## src/rtl/dfr_sequencer.sv

```systemverilog
// Control FSM for one DFR inference pass: walks the input memory through the reservoir,
// records test-phase reservoir outputs in history, and scores each test sample with a dot product.
module dfr_sequencer #(
    parameter int DATA_WIDTH        = 32,
    parameter int ADDR_WIDTH        = 16,
    parameter int NUM_VIRTUAL_NODES = 100,
    parameter int CNT_WIDTH         = 32
) (
    input  logic                  S_AXI_ACLK,
    input  logic                  S_AXI_ARESETN,
    input  logic                  start,
    input  logic [CNT_WIDTH-1:0]  num_init_samples,
    input  logic [CNT_WIDTH-1:0]  num_test_samples,
    input  logic [CNT_WIDTH-1:0]  num_steps_per_sample,
    output logic                  busy,
    output logic                  done,
    output logic                  cfg_err,
    output logic [ADDR_WIDTH-1:0] in_mem_addr,
    input  logic [DATA_WIDTH-1:0] in_mem_rdata,
    output logic [DATA_WIDTH-1:0] res_din,
    output logic                  res_din_valid,
    input  logic [DATA_WIDTH-1:0] res_dout,
    input  logic                  res_dout_valid,
    output logic                  hist_wen,
    output logic [ADDR_WIDTH-1:0] hist_waddr,
    output logic [DATA_WIDTH-1:0] hist_wdata,
    output logic [ADDR_WIDTH-1:0] hist_raddr,
    input  logic [DATA_WIDTH-1:0] hist_rdata,
    output logic [ADDR_WIDTH-1:0] w_mem_addr,
    input  logic [DATA_WIDTH-1:0] w_mem_rdata,
    output logic                  out_wen,
    output logic [ADDR_WIDTH-1:0] out_waddr,
    output logic [DATA_WIDTH-1:0] out_wdata
);

    localparam int K_W   = $clog2(NUM_VIRTUAL_NODES + 1);
    localparam int ACC_W = 2 * DATA_WIDTH;

    localparam logic [CNT_WIDTH-1:0]  NV_C    = CNT_WIDTH'(NUM_VIRTUAL_NODES);
    localparam logic [CNT_WIDTH-1:0]  ONE_C   = CNT_WIDTH'(1);
    localparam logic [K_W-1:0]        NV_K    = K_W'(NUM_VIRTUAL_NODES);
    localparam logic [K_W-1:0]        ONE_K   = K_W'(1);
    localparam logic [ADDR_WIDTH-1:0] ONE_A   = ADDR_WIDTH'(1);
    localparam logic [ADDR_WIDTH-1:0] NV_M1_A = ADDR_WIDTH'(NUM_VIRTUAL_NODES - 1);

    typedef enum logic [2:0] {
        S_IDLE,
        S_FETCH,
        S_DRIVE,
        S_WAIT_RES,
        S_DOT,
        S_WRITE_OUT,
        S_DONE
    } state_t;

    state_t                state_q, state_d;
    logic [CNT_WIDTH-1:0]  init_q, init_d;
    logic [CNT_WIDTH-1:0]  test_q, test_d;
    logic [CNT_WIDTH-1:0]  steps_q, steps_d;
    logic                  cfg_err_q, cfg_err_d;
    logic [ADDR_WIDTH-1:0] g_q, g_d;
    logic [ADDR_WIDTH-1:0] h_q, h_d;
    logic [CNT_WIDTH-1:0]  t_q, t_d;
    logic [CNT_WIDTH-1:0]  s_q, s_d;      // step index within the current sample
    logic [CNT_WIDTH-1:0]  smp_q, smp_d;  // sample index across init and test phases
    logic [K_W-1:0]        k_q, k_d;
    logic                  dot_vld_q, dot_vld_d;
    logic [ACC_W-1:0]      acc_q, acc_d;

    logic                  test_phase;
    logic                  last_step;
    logic [ACC_W-1:0]      hist_ext, w_ext, prod;

    // Sign-extending both operands to the accumulator width makes the truncated
    // unsigned product equal to the signed product modulo 2^ACC_W.
    assign hist_ext = {{DATA_WIDTH{hist_rdata[DATA_WIDTH-1]}}, hist_rdata};
    assign w_ext    = {{DATA_WIDTH{w_mem_rdata[DATA_WIDTH-1]}}, w_mem_rdata};
    assign prod     = hist_ext * w_ext;

    assign test_phase = (smp_q >= init_q);
    assign last_step  = (s_q == steps_q - ONE_C);

    // NOTE: every variable assigned in this block gets a default first, so no path
    // through the case statement can leave one unassigned and infer a latch.
    always_comb begin
        state_d   = state_q;
        init_d    = init_q;
        test_d    = test_q;
        steps_d   = steps_q;
        cfg_err_d = cfg_err_q;
        g_d       = g_q;
        h_d       = h_q;
        t_d       = t_q;
        s_d       = s_q;
        smp_d     = smp_q;
        k_d       = k_q;
        dot_vld_d = 1'b0;
        acc_d     = dot_vld_q ? acc_q + prod : acc_q;

        busy          = (state_q != S_IDLE) && (state_q != S_DONE);
        done          = 1'b0;
        in_mem_addr   = '0;
        res_din       = '0;
        res_din_valid = 1'b0;
        hist_wen      = 1'b0;
        hist_waddr    = '0;
        hist_wdata    = '0;
        hist_raddr    = '0;
        w_mem_addr    = '0;
        out_wen       = 1'b0;
        out_waddr     = '0;
        out_wdata     = '0;

        case (state_q)
            S_IDLE: begin
                if (start) begin
                    init_d    = num_init_samples;
                    test_d    = num_test_samples;
                    steps_d   = num_steps_per_sample;
                    cfg_err_d = 1'b0;
                    g_d       = '0;
                    h_d       = '0;
                    t_d       = '0;
                    s_d       = '0;
                    smp_d     = '0;
                    if ((num_init_samples == '0 && num_test_samples == '0) ||
                        num_steps_per_sample == '0) begin
                        state_d = S_DONE;
                    end else if (num_steps_per_sample < NV_C) begin
                        cfg_err_d = 1'b1;
                        state_d   = S_DONE;
                    end else begin
                        state_d = S_FETCH;
                    end
                end
            end

            S_FETCH: begin
                in_mem_addr = g_q;
                state_d     = S_DRIVE;
            end

            S_DRIVE: begin
                res_din       = in_mem_rdata;
                res_din_valid = 1'b1;
                state_d       = S_WAIT_RES;
            end

            S_WAIT_RES: begin
                if (res_dout_valid) begin
                    if (test_phase) begin
                        hist_wen   = 1'b1;
                        hist_waddr = h_q;
                        hist_wdata = res_dout;
                    end
                    if (test_phase && last_step) begin
                        k_d     = '0;
                        acc_d   = '0;
                        state_d = S_DOT;
                    end else if (last_step && smp_q == init_q - ONE_C && test_q == '0) begin
                        // Init-only run: nothing to score after the final warm-up step.
                        state_d = S_DONE;
                    end else begin
                        g_d = g_q + ONE_A;
                        if (test_phase) begin
                            h_d = h_q + ONE_A;
                        end
                        if (last_step) begin
                            s_d   = '0;
                            smp_d = smp_q + ONE_C;
                        end else begin
                            s_d = s_q + ONE_C;
                        end
                        state_d = S_FETCH;
                    end
                end
            end

            S_DOT: begin
                // h_q still points at the last step of the sample, so the final NV
                // history words start NV-1 entries below it.
                if (k_q < NV_K) begin
                    hist_raddr = h_q - NV_M1_A + ADDR_WIDTH'(k_q);
                    w_mem_addr = ADDR_WIDTH'(k_q);
                    dot_vld_d  = 1'b1;
                    k_d        = k_q + ONE_K;
                end else begin
                    state_d = S_WRITE_OUT;
                end
            end

            S_WRITE_OUT: begin
                out_wen   = 1'b1;
                out_waddr = ADDR_WIDTH'(t_q);
                out_wdata = acc_q[DATA_WIDTH-1:0];
                if (t_q == test_q - ONE_C) begin
                    state_d = S_DONE;
                end else begin
                    t_d     = t_q + ONE_C;
                    g_d     = g_q + ONE_A;
                    h_d     = h_q + ONE_A;
                    s_d     = '0;
                    smp_d   = smp_q + ONE_C;
                    state_d = S_FETCH;
                end
            end

            S_DONE: begin
                done    = 1'b1;
                state_d = S_IDLE;
            end

            default: state_d = S_IDLE;
        endcase
    end

    assign cfg_err = cfg_err_q;

    // NOTE: sequential state uses non-blocking assignments so every flop samples
    // the pre-edge value of every other flop, independent of statement order.
    always_ff @(posedge S_AXI_ACLK or negedge S_AXI_ARESETN) begin
        if (!S_AXI_ARESETN) begin
            state_q   <= S_IDLE;
            init_q    <= '0;
            test_q    <= '0;
            steps_q   <= '0;
            cfg_err_q <= 1'b0;
            g_q       <= '0;
            h_q       <= '0;
            t_q       <= '0;
            s_q       <= '0;
            smp_q     <= '0;
            k_q       <= '0;
            dot_vld_q <= 1'b0;
            acc_q     <= '0;
        end else begin
            state_q   <= state_d;
            init_q    <= init_d;
            test_q    <= test_d;
            steps_q   <= steps_d;
            cfg_err_q <= cfg_err_d;
            g_q       <= g_d;
            h_q       <= h_d;
            t_q       <= t_d;
            s_q       <= s_d;
            smp_q     <= smp_d;
            k_q       <= k_d;
            dot_vld_q <= dot_vld_d;
            acc_q     <= acc_d;
        end
    end

endmodule

```

## config.mk

```make
export PLATFORM = ihp-sg13g2
export DESIGN_NAME = dfr_sequencer
export DESIGN_NICKNAME = d
export VERILOG_FILES = /design/src/rtl/dfr_sequencer.sv
export SDC_FILE = /design/constraint.sdc
export NUM_CORES = 2
export LEC_CHECK = 0
export ABC_AREA = 1
export BUFFER_PORTS_ARGS = -buffer_cell sg13g2_buf_2
export CORE_AREA = 20 20 340 343
export CTS_CLUSTER_DIAMETER = 50
export DETAILED_ROUTE_END_ITERATION = 7
export DIE_AREA = 0 0 360 363
export GPL_ROUTABILITY_DRIVEN = 0
export PLACE_DENSITY_LB_ADDON = 0.05
export RECOVER_POWER = 50
export SYNTH_ARGS = -nofsm -noshare
export SYNTH_HDL_FRONTEND = slang
export SYNTH_SLANG_ARGS = --single-unit
```

## constraint.sdc

```tcl
create_clock -name S_AXI_ACLK -period 13.8 [get_ports S_AXI_ACLK]
set_input_delay 3.45 -clock S_AXI_ACLK [delete_from_list [all_inputs] [get_ports S_AXI_ACLK]]
set_output_delay 3.45 -clock S_AXI_ACLK [all_outputs]
set_load 0.02 [all_outputs]
```

==> results.rst <==
.. list-table::
   :header-rows: 1

   * - Metric
     - Value
   * - Vias in the first global route
     - 34979
   * - Starting Density
     - 65.0%
   * - Warning count from the yosys run
     - 1
   * - Post-Syn Area
     - roughly 66000 um2
   * - Hold-critical path depth
     - 2
   * - Outcome
     - finished clean
   * - Die extent in x
     - roughly 360 um
   * - Fin. Hold Viols
     - 0
   * - Number of library cell types mapped by synthesis
     - 39
   * - Most frequent standard cell in the layout excluding fill and tap cells
     - sg13g2_nand2_1
   * - Final clock skew
     - 0.0112 ns
   * - Share of post-route cells with drive strength above 1
     - 9.78%
   * - Number of synthesized register bits
     - between 200 and 300
   * - Number of antenna violations at the first check in global routing
     - 0
   * - Setup repair after global routing missed its margin
     - false
   * - Number of fillers in the final layout
     - 5554
   * - Layout-stage area growth over the synthesis result
     - 6.63%
   * - Total inserted antenna cells
     - 0
   * - Number of gates resized after CTS
     - 0
   * - Post-CTS Repair Setup Buffers
     - 0
   * - Startpoint of the lowest-slack hold path
     - t_q[30]
   * - Number of setup violations in the final report
     - 0
   * - Crit Reg-Reg Startpoint
     - steps_q[0]
   * - Core Footprint
     - 102000 um2
   * - Total half-perimeter wirelength after legalization and detailed placement
     - 120000 um
   * - Worst setup path category
     - input port to output pin
   * - TritonCTS clock tree
     - done
   * - Y dimension of the die
     - 363 um
   * - CTS H-tree depth
     - 3
   * - Crit path launch type
     - input port
   * - Number of detailed-route iterations in the first pass
     - 5
   * - Maximum number of pins on one net before global-route repair
     - 9
   * - Transition at the pin with the smallest max-transition slack
     - 1.00 ns
   * - Die area
     - approximately 130000 um2
   * - Reg2reg setup slack
     - about 7.4 ns
   * - Remaining design rule violation count
     - 0
   * - Number of standard cells after synthesis
     - between 5000 and 6000
   * - Most used cells in the layout excluding fill and tap cells
     - sg13g2_nand2_1, sg13g2_inv_1, sg13g2_xnor2_1
   * - Max Clock Freq
     - ~130 MHz
   * - Number of hold buffers added after cts
     - 0
   * - Type of the tightest min-delay check
     - register to register
   * - Total of max-cap violations
     - 0
   * - Root Buffer Master
     - sg13g2_buf_16
   * - Maximum fanout encountered on the critical timing path
     - 8
   * - Total detailed-routing wirelength
     - 139000 um
   * - Boundary pin count
     - 410
   * - Total Neg Setup Slack
     - 0 ns
   * - Buffers from clock root to sink, at most
     - 3
   * - Dominant synthesized flop cell
     - sg13g2_dfrbpq_1
   * - Congestion Overflow GR
     - 0
   * - Num Clock Sinks
     - 268
   * - Violation count after the first detailed-route iteration
     - around 1600
   * - R2r endpoint
     - smp_q[17]
   * - Number of port buffers
     - 400
   * - Tot GR Track Use
     - between 10% and 20%
   * - Final nets
     - 6482
   * - Vias per cell
     - 5.65
   * - Worst path required time
     - 10.35 ns
   * - Mean area per synthesized cell
     - 11.2 um2
   * - Number of pins with negative max-slew slack in the final report
     - 0
   * - Sort of element at the end of the critical path
     - output pin
   * - DRT antenna net count
     - 0
   * - Cells on worst reg2reg path
     - 48
   * - Final worst path period need
     - 7.89 ns
   * - Global-route wire length before repair
     - roughly 220000 um
   * - Final Cycle Share
     - 57.2%
   * - Critical Path AT
     - 4.44 ns
   * - Latest clock arrival within the worst-skew pair
     - 0.27 ns
   * - Routed wire length per instance
     - 22.1 um
   * - Fraction of the yosys area taken by sequential cells
     - approximately a fifth
   * - Core Rows
     - 84
   * - Well Taps
     - 0
   * - Clock transition at path regs
     - 0.02 ns
   * - Number of max-fanout violations in the final report
     - 0
   * - Overall via count from detail_route
     - 35420
   * - Worst max-slew margin expressed relative to the limit
     - 60.0%
   * - Capture endpoint of the worst hold path
     - t_q[30]
   * - CTS Buf Count
     - 46
state kept, by name (all words and copies together) (netlist names), 16 cells and up:
name     cells
s_q         32
acc_q       32
t_q         32
g_q         16
smp_q       32
steps_q     32
init_q      32
h_q         16
test_q      32
through the flow:
stage / cells / utilization (%) / hold WS (ns) / worst slack, ns / cell area, um2
after CTS: 6268 / 69.5 / 0.283 / 5.92 / 70600
after detailed placement: 6206 / 67.2 / 0.276 / 5.95 / 68200
after floorplan: 5878 / - / 0.262 / 6.28 / 66100
after global placement: 6206 / 67.2 / 0.271 / 5.99 / 68200
final: 6268 / 69.4 / 0.286 / 5.91 / 70400
after global routing: 6268 / 69.4 / 0.301 / 5.67 / 70400
logic make-up after synthesis:
group / count (synthesis) / share of synthesized area [%]
simple gates: 2666 / 33.2
buf+inv: 1039 / 11.1
xor+xnor: 1029 / 22.6
compound gates: 812 / 11.7
flops: 268 / 19.9
mux: 55 / 1.51
other cells: 1 / 0.0110
Yosys cell counts (71+ instances only):
library cell,instances,area share (%)
sg13g2_a21oi_1,394,5.4
sg13g2_buf_1,200,2.2
sg13g2_dfrbpq_1,268,20
sg13g2_inv_1,690,5.7
sg13g2_nand2_1,1104,12
sg13g2_nand2b_1,161,2.2
sg13g2_nand3_1,214,2.9
sg13g2_nor2_1,552,6.1
sg13g2_nor2_2,79,1.3
sg13g2_nor2b_1,199,2.7
sg13g2_nor3_1,71,0.98
sg13g2_o21ai_1,294,4.0
sg13g2_xnor2_1,609,13
sg13g2_xor2_1,420,9.2
final cells by class:
class	count	area [um2]	area share [%]
tie cells	9	65.3	0.0928
flip-flops and latches	268	13100	18.6
multi-input cells	4562	45500	64.6
inverters	721	3990	5.66
clock buffers	53	2340	3.32
repair buffers	646	5360	7.61
clock inverters	9	58.1	0.0825
metal layers:
metal | global-route usage [%] | routed length, um | up-vias | share of wire [%]
Metal1 | - | - | 19163 | -
Metal2 | 31.4 | 68700 | 15525 | 50
Metal3 | 23.3 | 65600 | 719 | 47
Metal4 | 0.104 | 4460 | 13 | 3.2
Metal5 | 0 | 59 | - | 0.042
how the worst max path moves through the flow:
stage                         from              to  slack, ns  cells after the start
CTS                 res_dout_valid  hist_wdata[20]       5.92                      7
detailed placement  res_dout_valid  hist_wdata[20]       5.95                      7
finish              res_dout_valid  hist_wdata[20]       5.91                      7
global placement    res_dout_valid  hist_wdata[20]       5.99                      7
floorplan           res_dout_valid  hist_wdata[27]       6.28                      5
global route         hist_rdata[3]       acc_q[31]       5.67                     46
critical path, stage by stage:
cell and delay [ns]:
sg13g2_buf_2 0.06, sg13g2_nand3_1 0.16, sg13g2_buf_1 0.23, sg13g2_buf_1 0.18, sg13g2_buf_1 0.16, sg13g2_nor2b_1 0.08, sg13g2_buf_2 0.11
Power is left out: the tool's default activity adds up to more than one toggle a clock period on the data nets, which glitch-free logic cannot reach.
